`src/rtl/lab5_cnt_ctrl.sv`:
```
// lab5_cnt_ctrl: 3-bit up/down index generator for the birth-digit decoder.
// Synchronises and debounces raw buttons, runs a run/stop FSM and a time-base divider.
//
// Ports:
//   clk      - system clock, rising edge
//   rst      - asynchronous active-low reset
//   btn_run  - raw run/stop button (active-high, bouncy, asynchronous)
//   btn_step - raw single-step button (active-high, bouncy, asynchronous)
//   sw_dir   - raw direction switch, 1 = up, 0 = down
//   cnt      - current index 0..7
//   running  - high while in RUN
//   tick     - one-cycle pulse in the cycle cnt first shows a new value
module lab5_cnt_ctrl #(
    parameter int DIV_MAX   = 49_999_999,
    parameter int DB_CYCLES = 1_000_000
) (
    input  logic       clk,
    input  logic       rst,
    input  logic       btn_run,
    input  logic       btn_step,
    input  logic       sw_dir,
    output logic [2:0] cnt,
    output logic       running,
    output logic       tick
);

    localparam int DIV_W = (DIV_MAX > 0) ? $clog2(DIV_MAX + 1) : 1;
    localparam int DB_W  = $clog2(DB_CYCLES + 1);

    localparam logic [DIV_W-1:0] DIV_LAST = DIV_W'(DIV_MAX);
    localparam logic [DB_W-1:0]  DB_LAST  = DB_W'(DB_CYCLES - 1);

    localparam logic [0:0] S_IDLE = 1'b0;
    localparam logic [0:0] S_RUN  = 1'b1;

    // bit 0 = run, bit 1 = step, bit 2 = dir
    logic [2:0] sync1;
    logic [2:0] sync2;

    always_ff @(posedge clk or negedge rst) begin
        if (!rst) begin
            sync1 <= '0;
            sync2 <= '0;
        end else begin
            sync1 <= {sw_dir, btn_step, btn_run};
            sync2 <= sync1;
        end
    end

    // Debounce: db follows sync only after DB_CYCLES consecutive
    // disagreeing cycles; any agreeing cycle restarts the count.
    logic [1:0]      db;
    logic [1:0]      db_prev;
    logic [1:0]      press;
    logic [DB_W-1:0] db_cnt [2];

    always_ff @(posedge clk or negedge rst) begin
        if (!rst) begin
            db      <= '0;
            db_prev <= '0;
            press   <= '0;
            for (int i = 0; i < 2; i++) begin
                db_cnt[i] <= '0;
            end
        end else begin
            db_prev <= db;
            press   <= db & ~db_prev;
            for (int i = 0; i < 2; i++) begin
                if (sync2[i] == db[i]) begin
                    db_cnt[i] <= '0;
                end else if (db_cnt[i] == DB_LAST) begin
                    db[i]     <= sync2[i];
                    db_cnt[i] <= '0;
                end else begin
                    db_cnt[i] <= db_cnt[i] + DB_W'(1);
                end
            end
        end
    end

    logic run_p;
    logic step_p;
    logic dir;

    assign run_p  = press[0];
    assign step_p = press[1];
    assign dir    = sync2[2];

    logic [0:0]       state;
    logic [0:0]       state_nxt;
    logic [DIV_W-1:0] div;
    logic [DIV_W-1:0] div_nxt;
    logic             adv;
    logic             div_hit;

    assign div_hit = (div == DIV_LAST);

    // A run press in IDLE swallows a simultaneous step press.
    // A run press on the divider's terminal cycle still lets that
    // advance happen before stopping.
    always_comb begin
        state_nxt = state;
        div_nxt   = div;
        adv       = 1'b0;
        unique case (state)
            S_IDLE: begin
                div_nxt = '0;
                if (run_p) begin
                    state_nxt = S_RUN;
                end else if (step_p) begin
                    adv = 1'b1;
                end
            end
            S_RUN: begin
                if (div_hit) begin
                    div_nxt = '0;
                    adv     = 1'b1;
                end else begin
                    div_nxt = div + DIV_W'(1);
                end
                if (run_p) begin
                    state_nxt = S_IDLE;
                    div_nxt   = '0;
                end
            end
        endcase
    end

    always_ff @(posedge clk or negedge rst) begin
        if (!rst) begin
            state   <= S_IDLE;
            running <= 1'b0;
            div     <= '0;
            cnt     <= '0;
            tick    <= 1'b0;
        end else begin
            state   <= state_nxt;
            running <= (state_nxt == S_RUN);
            div     <= div_nxt;
            tick    <= adv;
            if (adv) begin
                cnt <= dir ? cnt + 3'd1 : cnt - 3'd1;
            end
        end
    end

endmodule

```
`config.mk`:
```
export PLATFORM = asap7
export DESIGN_NAME = lab5_cnt_ctrl
export DESIGN_NICKNAME = d
export VERILOG_FILES = /design/src/rtl/lab5_cnt_ctrl.sv
export SDC_FILE = /design/constraint.sdc
export NUM_CORES = 1
export LEC_CHECK = 0
export BUFFER_PORTS_ARGS = -buffer_cell BUFx2_ASAP7_75t_R
export CORE_UTILIZATION = 55
export CORNER = BC
export CTS_CLUSTER_DIAMETER = 40
export DETAILED_ROUTE_END_ITERATION = 16
export PLACE_DENSITY = 0.74
export SLEW_MARGIN = 20
export SYNTH_ARGS = -nofsm -noshare
export SYNTH_HDL_FRONTEND = slang
export SYNTH_SLANG_ARGS = --single-unit
```
`constraint.sdc`:
```
# times in ps, capacitances in fF
create_clock -name clk -period 590 [get_ports clk]
set_clock_uncertainty 15 [all_clocks]
set_input_delay 59 -clock clk [delete_from_list [all_inputs] [get_ports clk]]
set_output_delay 59 -clock clk [all_outputs]
set_load 5 [all_outputs]
```
# Word level (Yosys, flattened, before mapping)
# Index checks and enable logic that the tools add are counted.
totals:
  reg_bits: 83
  wordCells: 44
op_classes:
  addsub: 5
  n_eq_ne: 5
  mux: 15
  n_bitwise: 5
  n_reduce_logical: 2
op_table:
  columns: ["operator", "n"]
  rows:
  - ["20-bit 2-to-1 mux", 4]
  - ["26-bit 2-to-1 mux", 2]
  - ["26-bit case mux with 2 select lines", 1]
  - ["20-bit by 1-bit adder with 20-bit output, second input constant", 2]
  - ["20-bit == test, second input constant", 2]
  - ["26-bit by 1-bit adder with 26-bit output, second input constant", 1]
  - ["26-bit == test, second input constant", 1]
  - ["1-bit 2-to-1 mux", 5]
  - ["1-bit case mux with 2 select lines", 2]
  - ["2-bit AND reduction", 2]
  - ["3-bit by 1-bit adder with 3-bit output, second input constant", 1]
  - ["3-bit 2-to-1 mux", 1]
  - ["1-bit NOT", 3]
  - ["3-bit by 1-bit subtractor with 3-bit output, second input constant", 1]
  - ["2-bit bitwise AND", 1]
  - ["1-bit == test", 2]
  - ["2-bit NOT", 1]

# Logic depth before layout (Yosys ltp)
# Gate-level depths: netlist (run 1).
logic_depth:
  ltp_word: 4
  depth_mapped: 7
  mapped_depth_nobuf: 5

# Worst setup path before layout (run 1)
# Ideal clock, no wire load.
synth_timing:
  path_kind: "flip-flop to flip-flop"
  from: "register db_cnt[0] (netlist name)"
  to: "register db_cnt[16] (netlist name)"
  t_arrival_ps: 221.3
  t_required_ps: 560.3
  setup_slack_ps: 339.0
  path_stages_with_launch: 8
  n_path_buf: 2
  period_less_slack_ps: 251.0
  cell_sequence: "DFFASRHQNx1 OR5x1 BUFx3 OR5x1 BUFx3 OR3x1 XOR2x2 AND2x2"
synth_between:
  elab_chain_len: 3
  elab_cells_between_ends: 4
synth_rtl:
  columns: ["item", "line", "source"]
  rows:
  - ["start, declared", "55", "logic [DB_W-1:0] db_cnt [2];"]
  - ["start signal, assigned by index", "75", "db_cnt[i] <= db_cnt[i] + DB_W'(1);"]
  - ["20-bit by 1-bit adder with 20-bit output or 20-bit == test (tied branches)", "75, 71", null]
  - ["20-bit 2-to-1 mux *", "71", "end else if (db_cnt[i] == DB_LAST) begin"]
  - ["20-bit 2-to-1 mux *", "69", "if (sync2[i] == db[i]) begin"]
# Every way passes the cells marked *; elsewhere a longest branch is shown, timed or not.
# A chain may end at the register's enable or synchronous reset.

# Final worst setup path (run 1)
layout_timing:
  from: "register div[0]"
  to: "register div[22]"
layout_between:
  elab_chain_len: 4
  elab_cells_between_ends: 5
layout_rtl:
  columns: ["item", "line", "source"]
  rows:
  - ["start, declared", "91", "logic [DIV_W-1:0] div;"]
  - ["start signal, assigned", "139", "div <= div_nxt;"]
  - ["26-bit by 1-bit adder with 26-bit output or 26-bit == test (tied branches)", "119, 96", null]
  - ["26-bit 2-to-1 mux *", "115", "if (div_hit) begin"]
  - ["26-bit 2-to-1 mux *", "121", "if (run_p) begin"]
  - ["26-bit case mux with 2 select lines *", "105", "unique case (state)"]
  - ["via div_nxt[22]", "92", "logic [DIV_W-1:0] div_nxt;"]
# The timed path passes the listed nets; every way through them passes the cells marked *.

==> impl_results.md, run 1 <==
* Post-layout min period at 272 ps
* CP Max Fanout at 15
* Gr usage total at 7.25%
* Hold crit path type: input pin to asynchronous set/reset pin
* Cell row count at 37
* Tot Pwr at 273 µW
* Ports at 10
* Actual slew at the worst max-slew pin at about 140 ps
* Clk slew on worst S/H paths at 27 ps
* Latest clock arrival within the worst-skew pair at 47 ps
* Static leakage at ~28 nW
* Count of final setup violators at 0
* Status: complete, no violations
* Largest cells by area after synthesis: DFFASRHQNx1 (54%), AND3x1 (7.2%), NAND2x1 (6.9%), OR3x1 (4.5%), XOR2x2 (3.9%)
* FF+latch count, synth at 83
* Startpoint types: flip-flop
* Post-route cell area at around 66 µm²
* Worst-case clock buffer depth at 2
* Final period util at approximately 46%
* Hpwl dp at ~600 µm
* Remaining DRCs at 0
* CTS tree: built
* Fmax at between 3000 and 4000 MHz
* VDD IR max at 1.52 mV
* Setup TNS at 0 ps
* Post-detailed-route wirelength per cell at 1.56 µm
* Die area at 151 µm²
* Fraction of registers with async set/reset at 100%
* Worst path depth at 5
* Gr ovfl total at 0
* Initial DRC Count at 60
* Main synth FF type: DFFASRHQNx1
* Maxcap violations at 0
* Die width at 12.3 µm
* Final WL at 849 µm
* Pin count of the biggest net entering global routing at 60
* First-pass GRT wire length at 1460 µm
* Htree depth at 3
* Worst EP required at 609 ps
* Setup slack, reg-to-reg at 318 ps
* Synthesized area at approximately 58 µm²
* CTS buffer count at 9
* Slew margin rel. at 57.0%
* Sinks on Clock Net at slightly above 80
* DRT antenna net count at 0
* Crit path capture type: flip-flop
* Final Hold Fails at 0
* Routed wl M4 at 55 µm
* Top layer in use: M5
* Synth Warn # at 1
* Layout area overhead at 13.2%
* Critical Path AT at 292 ps
* Synth area leader: DFFASRHQNx1
* WHS at 2.82 ps
* Final Max Slew Viols at 0
* Detailed Routing Iterations Pass 1 at 2
* Crit-path max cell delay at 60 ps
* Vias/cell at 6.57
* Post-synth cell types at 27
* Critical path type: flip-flop to flip-flop
* Share of post-route cells with drive strength above 1 at between 10% and 20%
* Vias at 3,579
* Crit path cell chain: OR4x1 > OR4x1 > OR4x1 > XOR2x2 > AND2x2
* M3 Wirelength at 453 µm
* Die Ht at 12.3 µm
* Pwr dens at slightly above 4000 nW/µm²
* Critical-path top delay cell: OR4x1
* Nets at 471
* Vias in the first global route at 3,383
* FF-to-FF path depth at 5
* IO buf count at 9
* Crit path buffers/inverters at 0
* Avg Synthesized Cell Area at ~0.16 µm²
* Core area at 102 µm²
* GP Congestion at 0.511
* DRT M2 WL at 320 µm
* Root Buffer: BUFx2
* Resized Gates After CTS at 0
* Critical path's top delay family: simple AND/OR/NAND/NOR gates
* Initial Util at a little under three fifths
* RSZ-0062 raised after global routing: no
* Yosys top cell area share at 54.0%
* Syn Inst Count at 370
* Dpl cell area at 64.0 µm²
* Antenna Diode Count at 0
* Most frequent cell on the critical path: OR4x1
* Sequential fraction of the synthesis area at a little over half
==> Yosys cell counts (3+ instances only) <==
cell type,count
OA21x2,3
AND2x2,19
BUFx2,7
INVx1,25
OAI21x1,13
NOR2x1,10
DFFASRHQNx1,83
BUFx3,3
AND4x1,8
OA211x2,5
OR2x2,11
XOR2x2,14
NAND2x1,46
OR4x1,18
AND3x2,3
OR3x1,30
AND5x1,3
AND3x1,48
AO21x1,3
OR5x1,9
==> cells by family (layout without fill, tap and decap cells) <==
kind of cell / count (synthesis) / in the layout / share of synthesized area, %
buffers and inverters: 35 / 54 / 3.20
AOI/OAI and AO/OA: 25 / 25 / 4.80
other: 1 / 83 / 0.0751
DFF: 83 / 83 / 54.0
xor gates and xnor gates: 18 / 18 / 5.01
and+or+nand+nor: 208 / 208 / 32.9
==> timing repair <==
action / 4_1_cts / 5_1_grt
setup buffers: 0 / 0
hold buffers: 3 / 0
hold endpoints to repair: 3 / 0
==> state kept, by name (all words and copies together), names as in the netlist, 2 cells and up <==
| name | cells |
|---|---|
| db_cnt | 40 |
| div | 26 |
| cnt | 3 |
| sync1 | 3 |
| sync2 | 3 |
| db | 2 |
| db_prev | 2 |
| press | 2 |
==> cell type report <==
cell class	instances	area, µm²
clock buffer	16	1.74
tie	83	3.63
inverter	25	1.09
multi-input combinational	251	24.9
tap	74	2.16
timing repair buffer	13	0.962
sequential	83	31.5
fill	530	36.6
==> power by group <==
| part | switching, mW | internal [mW] |
|---|---|---|
| Sequential | 0.00245 | 0.121 |
| Clock | 0.0661 | 0.0664 |
| Combinational | 0.0124 | 0.00442 |
| Total | 0.0809 | 0.192 |
==> per-stage QoR <==
stage / std cells / util [%] / worst slack (ps)
final: 545 / 64.3 / 318
after detailed placement: 526 / 62.4 / 323
after floorplan: 452 / - / 339
after CTS: 545 / 64.3 / 319
after global routing: 545 / 64.3 / 312
after global placement: 526 / 62.4 / 327
==> path summary, 6_finish.rpt <==
check | start | to
worst min register to register | sync1[0] | sync2[0]
worst min-delay path | rst | db_cnt[32]
max in group asynchronous | rst | db_prev[1]
worst max-delay path | div[0] | div[22]
min in group clk | btn_run | sync1[0]
worst max register to register | div[0] | div[22]
==> cells in the final DEF, fill, tap and decap left out, drive strengths merged, types with 4 or more instances in the layout <==
cell type   n
AND2       20
AND3       51
AND4        8
BUF        29
DFFASRHQN  83
INV        25
NAND2      46
NOR2       10
OA211       5
OAI21      13
OR2        11
OR3        30
OR4        18
OR5         9
TIEHI      83
XNOR2       4
XOR2       14
==> per-layer routing <==
metal	track usage, %	up-vias
M3	15.2	148
M6	0	0
M7	0	-
M1	-	1384
M5	2.58	0
M4	1.57	18
M2	16.2	2029
(Power assumes the default switching activity.)
==> run 2, diff against run 1 <==
Settings changed: ABC_AREA set to 1.
Clock period 590 ps to 270 ps, I/O delays scaled along.
==> impl_results.md, run 2 <==
* Status: complete, no violations
* CTS tree: built
* Count of final setup violators at 0 (unchanged)
* Top-count cell post-synth: DFFASRHQNx1
* Post-layout min period at 229 ps (-42.9 ps)
* Fill cells at 659 (+24%)
* Fraction of registers with async set/reset at 100% (unchanged)
* Sinks on Clock Net at 83 (unchanged)
* Most frequent cells in the layout: DFFASRHQNx1 (83), TIEHIx1 (83), NOR2x1 (75)
* Yosys top cell area share at 42.9% (-11 points)
* Ports at 10 (unchanged)
* Htree depth at 3 (unchanged)
* Die width at 13.6 µm (+10%)
* Nets at 629 (+34%)
* Vias in the first global route at 4,111 (+22%)
* Hold crit path type: input pin to asynchronous set/reset pin
* Largest cells by area after synthesis: DFFASRHQNx1 (43%), NOR2x1 (8.9%), NAND2x1 (7.9%), AND3x1 (4.2%), NAND3x1 (4.2%)
* CP Max Fanout at 20 (+5)
* Latest clock arrival within the worst-skew pair at 48 ps (+2 ps)
* Maxcap violations at 0 (unchanged)
* IO buf count at 9 (unchanged)
* Max reg flops at 40 (unchanged)
* FF-to-FF path depth at 9 (+4)
* Layout area overhead at 12.1%
* DRT antenna net count at 0 (unchanged)
* Syn Inst Count at 511 (+38%)
* Slew margin rel. at 69.8% (+13 points)
* Main synth FF type: DFFASRHQNx1
* Die area at 184 µm² (+22%)
* Worst-case clock buffer depth at 2 (unchanged)
* Avg Synthesized Cell Area at 0.144 µm² (-8.8%)
* Crit path cell chain: INVx3 > NAND2x2 > NOR2x2 > NAND2x1 > NOR2x1 > AOI21x1 > BUFx3 > OAI21x1 > NOR2x2
* Critical path type: flip-flop to flip-flop
* GP Congestion at 0.536 (+4.9%)
* Static leakage at 36.5 nW (+32%)
* Share of post-route cells with drive strength above 1 at 21.4% (+2.9 points)
* Worst reg2reg startpoint: div[17]
* Clk slew on worst S/H paths at 20 ps (-7 ps)
* Final period util at 85.0% (+39 points)
* Final WL at 1070 µm (+25%)
* Most frequent cell on the critical path: NOR2x2
* First-pass GRT wire length at 1830 µm (+25%)
* Crit-path max cell delay at 61 ps (about the same)
* Critical path's top delay family: flip-flops
* Worst EP required at 290 ps (-320 ps)
* Final Hold Fails at 0 (unchanged)
* Startpoint types: flip-flop
* Setup TNS at 0 ps (unchanged)
* Worst setup margin at 40.6 ps (-277 ps)
* Cell row count at 42 (+14%)
* Sequential fraction of the synthesis area at 42.9% (-11 points)
* Synthesized area at 73.4 µm² (+26%)
* Synth Warn # at 1 (unchanged)
* Initial Util at 56.3% (-0.56 points)
* Crit path capture type: flip-flop
* FF+latch count, synth at 83 (unchanged)
* Largest registers: db_cnt (40), div (26)
* Vias/cell at 6.07 (-7.5%)
* Critical Path AT at 249 ps (-43 ps)
* Top post-synthesis cells by count: DFFASRHQNx1 (83), NOR2x1 (75), INVx1 (67)
* Vias at 4,317 (+21%)
* Antenna Diode Count at 0 (unchanged)
* Crit path buffers/inverters at 2 (+2)
* Die Ht at 13.6 µm (+10%)
* VDD IR max at 2.63 mV (+73%)
* CTS buffer count at 9 (unchanged)
* Pwr dens at 7420 nW/µm² (+79%)
* Post-detailed-route wirelength per cell at 1.50 µm (-3.8%)
* Fmax at 4360 MHz (+19%)
* Gr usage total at 7.69% (+0.44 points)
* Initial DRC Count at 149 (+150%)
* Root Buffer: BUFx4
* RSZ-0062 raised after global routing: no
* Gr ovfl total at 0 (unchanged)
* Synth area leader: DFFASRHQNx1
* Hpwl dp at 779 µm (+27%)
* Reg2Reg Capture Point: div[22]
* Pre-CTS setup slack at 46.5 ps (-276 ps)
* Most flops, register: db_cnt
* Detailed Routing Iterations Pass 1 at 4 (+2)
* Actual slew at the worst max-slew pin at 96.7 ps (-40.9 ps)
* Pin count of the biggest net entering global routing at 58 (-3.3%)
* Post-synth cell types at 32 (+19%)
* Core area at 130 µm² (+27%)
* Remaining DRCs at 0 (unchanged)
* Final Max Slew Viols at 0 (unchanged)
* Critical-path top delay cell: DFFASRHQNx1
* Setup slack, reg-to-reg at 41 ps (-277 ps)
==> run 2: changes by cell type after synthesis, sizes merged, moves of 9 or more <==
cell,before,now
AOI21,0,20
OAI21,13,22
OR3,30,0
OR5,9,0
NAND2,46,76
NOR3,1,11
NOR2,10,93
INV,25,73
AND3,51,37
AND2,20,31
NAND3,1,22
OR4,18,3
==> run 2: worst max path at each step <==
| stage | endpoint | slack, ps | depth (start not counted) | startpoint |
|---|---|---|---|---|
| floorplan | div[23] | 71 | 9 | div[6] |
| global placement | div[22] | 49 | 9 | div[17] |
| detailed placement | div[22] | 47 | 9 | div[17] |
| CTS | div[22] | 43 | 9 | div[17] |
| global route | div[25] | 34 | 9 | div[17] |
| finish | div[22] | 41 | 9 | div[17] |
==> run 2: cell type report <==
cell class	instances	area (µm²)	share of cell area, %
Clock buffer	11	1.39	1.68
Clock inverter	3	0.262	0.319
Inverter	73	3.46	4.20
Multi-Input combinational cell	347	37.6	45.7
Sequential cell	83	31.5	38.2
Tap cell	84	2.45	2.98
Tie cell	83	3.63	4.41
Timing Repair Buffer	27	2.06	2.50
==> run 2: metrics by stage <==
step / hold WS, ps / utilization, % / power (mW) / instances / instance area [µm²]
6_report: 7.69 / 63.1 / 0.610 / 711 / 82.3
5_1_grt: 6.45 / 63.1 / 0.631 / 711 / 82.3
4_1_cts: 0.895 / 63.0 / 0.615 / 710 / 82.2
3_5_place_dp: 13.2 / 60.9 / 0.315 / 681 / 79.5
3_3_place_gp: 13.2 / 60.9 / 0.315 / 681 / 79.5
2_1_floorplan: -4.90 / - / 0.303 / 593 / 77.0
==> run 2: metal layers <==
layer  wire length, µm  global-route usage (%)
M2                 432                    17.9
M3                 550                    15.8
M4                  64                    1.68
M5                  18                    2.35
M6                   0                       0
M7                   0                       0
==> run 2: cell families (layout without fill, tap and decap cells) <==
group                     count (synthesis)  in the layout  synth area share [%]
and+or+nand+nor                         277            277                  39.6
DFF                                      83             83                  42.9
buffers and inverters                    80            114                  5.88
AOI/OAI and AO/OA                        56             56                  8.52
xor gates and xnor gates                 14             14                  3.06
other                                     1             83                0.0596
==> run 2: worst min-delay path: stages <==
cell and delay, ps:
BUFx2 10, BUFx2 11, BUFx2 11, BUFx2 14, BUFx6f 23
==> run 2: timing repair <==
action,CTS,global route
hold endpoints to repair,29,4
gates resized for setup,0,0
hold buffers,15,1
setup buffers,0,0
==> run 2: power by group <==
| part | internal (mW) | total, mW | leakage [nW] | switching [mW] |
|---|---|---|---|---|
| combinational | 0.0119 | 0.0427 | 26.8 | 0.0308 |
| clock | 0.137 | 0.298 | 1.34 | 0.162 |
| sequential | 0.265 | 0.269 | 8.41 | 0.00439 |
==> run 3, diff against run 2 <==
Settings changed: ABC_AREA 1 to 0, PLACE_DENSITY 0.74 to 0.76.
Clock period 270 ps to 191 ps, I/O delays scaled along.
==> impl_results.md, run 3 (synthesis results as in run 1) <==
* Die width at 12.3 µm (-9.3%)
* Vias/cell at 6.25 (+3.0%)
* Maxcap violations at 0 (unchanged)
* Pwr dens at 10,700 nW/µm² (+44%)
* GP Congestion at 0.524 (-2.3%)
* Max reg flops at 40 (unchanged)
* Antenna Diode Count at 0 (unchanged)
* Failing checks: negative setup slack
* CTS buffer count at 9 (unchanged)
* Most frequent cells in the layout: BUFx3 (100), DFFASRHQNx1 (83), TIEHIx1 (83)
* Nets at 596 (-5.2%)
* Layout area overhead at 33.5%
* Critical path type: flip-flop to flip-flop
* Share of post-route cells with drive strength above 1 at 37.6% (+16 points)
* Hold crit path type: input pin to asynchronous set/reset pin
* Static leakage at 45.9 nW (+26%)
* Crit path cell chain: OR4x1 > OR4x1 > BUFx6f > OR3x1 > XOR2x2 > AND2x2
* WHS at 6.94 ps (-0.744 ps)
* Root Buffer: BUFx2
* CTS tree: built
* Crit path buffers/inverters at 1 (-1)
* Slew margin rel. at 60.0% (-9.8 points)
* Initial DRC Count at 88 (-41%)
* Pin count of the biggest net entering global routing at 53 (-8.6%)
* DRT M2 WL at 360 µm (-17%)
* Die area at 151 µm² (-18%)
* Detailed Routing Iterations Pass 1 at 3 (-1)
* Post-layout min period at 226 ps (-3.32 ps)
* Routed wl M4 at 85 µm (+33%)
* Area of the multi-input gates at 25.8 µm² (-31%)
* Final Max Slew Viols at 0 (unchanged)
* Count of final setup violators at 57 (+57)
* Final Hold Fails at 0 (unchanged)
* Remaining DRCs at 0 (unchanged)
* Commonest non-fill, non-tap cell in the layout: BUFx3
* Most frequent cell on the critical path: OR4x1
* DRT antenna net count at 0 (unchanged)
* Critical-path top delay cell: DFFASRHQNx1
* Critical Path AT at 248 ps (about the same)
* Cell row count at 37 (-12%)
* Crit-path max cell delay at 48 ps (-14 ps)
* Largest registers: db_cnt (40), div (26)
* Actual slew at the worst max-slew pin at 128 ps (+31.3 ps)
* Hpwl dp at 694 µm (-11%)
* Final WL at 1010 µm (-5.4%)
* Ports at 10 (unchanged)
* IO buf count at 9 (unchanged)
* Final period util at 118% (+33 points)
* Seq. cell area at 31.5 µm² (unchanged)
* Most flops, register: db_cnt
* Clk slew on worst S/H paths at 32 ps (+12 ps)
* Gr usage total at 8.89% (+1.2 points)
* VDD IR max at 5.19 mV (+98%)
* CP Max Fanout at 10 (-50%)
* Crit path capture type: flip-flop
* Setup TNS at -1186 ps (-1186 ps)
* Fmax at 4420 MHz (+1.5%)
* Sinks on Clock Net at 83 (unchanged)
* M3 Wirelength at 545 µm (-0.91%)
* Vias at 4,190 (-2.9%)
* Fill cells at 520 (-21%)
* RSZ-0062 raised after global routing: yes
* Worst-case clock buffer depth at 2 (unchanged)
* Htree depth at 3 (unchanged)
* Startpoint types: flip-flop
* Die Ht at 12.3 µm (-9.3%)
* Initial Util at 56.8% (+0.56 points)
* Post-detailed-route wirelength per cell at 1.50 µm (+0.44%)
* Worst setup margin at -35.1 ps (-75.7 ps)
* Critical path's top delay family: simple AND/OR/NAND/NOR gates
* Vias in the first global route at 4,127 (+0.39%)
* First-pass GRT wire length at 1780 µm (-3.0%)
* Gr ovfl total at 0 (unchanged)
* Worst EP required at 213 ps (-77 ps)
* Latest clock arrival within the worst-skew pair at 50 ps (+2 ps)
* Status: finished, violations left
* Core area at 102 µm² (-21%)
==> run 3: cell types whose count changed in the layout (fill, tap and decap cells not counted), sizes merged, moves of 14 or more <==
| cell | previous run | this run |
|---|---|---|
| BUF | 38 | 148 |
| NOR2 | 93 | 10 |
| INV | 76 | 31 |
| NAND2 | 76 | 46 |
| OR3 | 0 | 30 |
| NAND3 | 22 | 1 |
| AOI21 | 20 | 0 |
| OR4 | 3 | 18 |
| AND3 | 37 | 51 |
==> run 3: metal layers <==
| metal | GRT usage, % | part of all wire, % | up-vias |
|---|---|---|---|
| M7 | 0 | 0 | - |
| M2 | 19.2 | 36 | 2318 |
| M6 | 0 | 0 | 0 |
| M5 | 2.42 | 1.7 | 0 |
| M3 | 19.7 | 54 | 223 |
| M4 | 1.91 | 8.4 | 15 |
| M1 | - | - | 1634 |
==> run 3: what timing repair did <==
item	4_1_cts	5_1_grt
setup buffers	23	3
hold endpoints to repair	86	2
gates resized for setup	13	5
gates cloned	2	0
endpoints found under the setup margin	58	61
hold buffers	19	1
pin swaps	44	17
==> run 3: final timing paths <==
kind / from / endpoint / slack, ps / depth (start not counted)
min in group clk: sw_dir / sync1[2] / 9 / 6
hold / removal: rst / div[4] / 7 / 6
setup / recovery: div[2] / div[25] / -35 / 6
max in group asynchronous: rst / sync2[0] / 83 / 7
setup reg to reg: div[2] / div[25] / -35 / 6
hold reg to reg: sync1[2] / sync2[2] / 17 / 1
==> run 3: worst min-delay path, stage by stage <==
cell and delay (ps):
BUFx2 10, BUFx2 12, BUFx2 11, BUFx2 11, BUFx2 12, BUFx6f 16
==> run 3: power by group <==
group	leakage, nW	total (mW)	internal, mW	switching (mW)
Sequential	8.40	0.378	0.375	0.00377
Combinational	36.4	0.0762	0.0291	0.0471
Clock	1.04	0.374	0.124	0.250
Total	45.9	0.829	0.528	0.301
==> run 3: final cells by class <==
type | count | area share, %
Multi-Input combinational cell | 251 | 33.2
Timing Repair Buffer | 138 | 15.6
Tie cell | 83 | 4.67
Sequential cell | 83 | 40.4
Clock buffer | 10 | 1.14
Inverter | 25 | 1.44
Clock inverter | 6 | 0.712
Tap cell | 74 | 2.77
==> run 3: stage by stage <==
stage / power (mW) / util, % / std cells / setup WS (ps) / area, µm²
finish: 0.829 / 75.9 / 670 / -35.1 / 77.8
global route: 0.858 / 75.9 / 670 / -40.2 / 77.8
CTS: 0.829 / 75.4 / 666 / -35.8 / 77.3
detailed placement: 0.453 / 70.2 / 608 / -34.3 / 72.0
global placement: 0.452 / 70.2 / 608 / -30.2 / 72.0
floorplan: 0.428 / - / 452 / -50.6 / 62.8
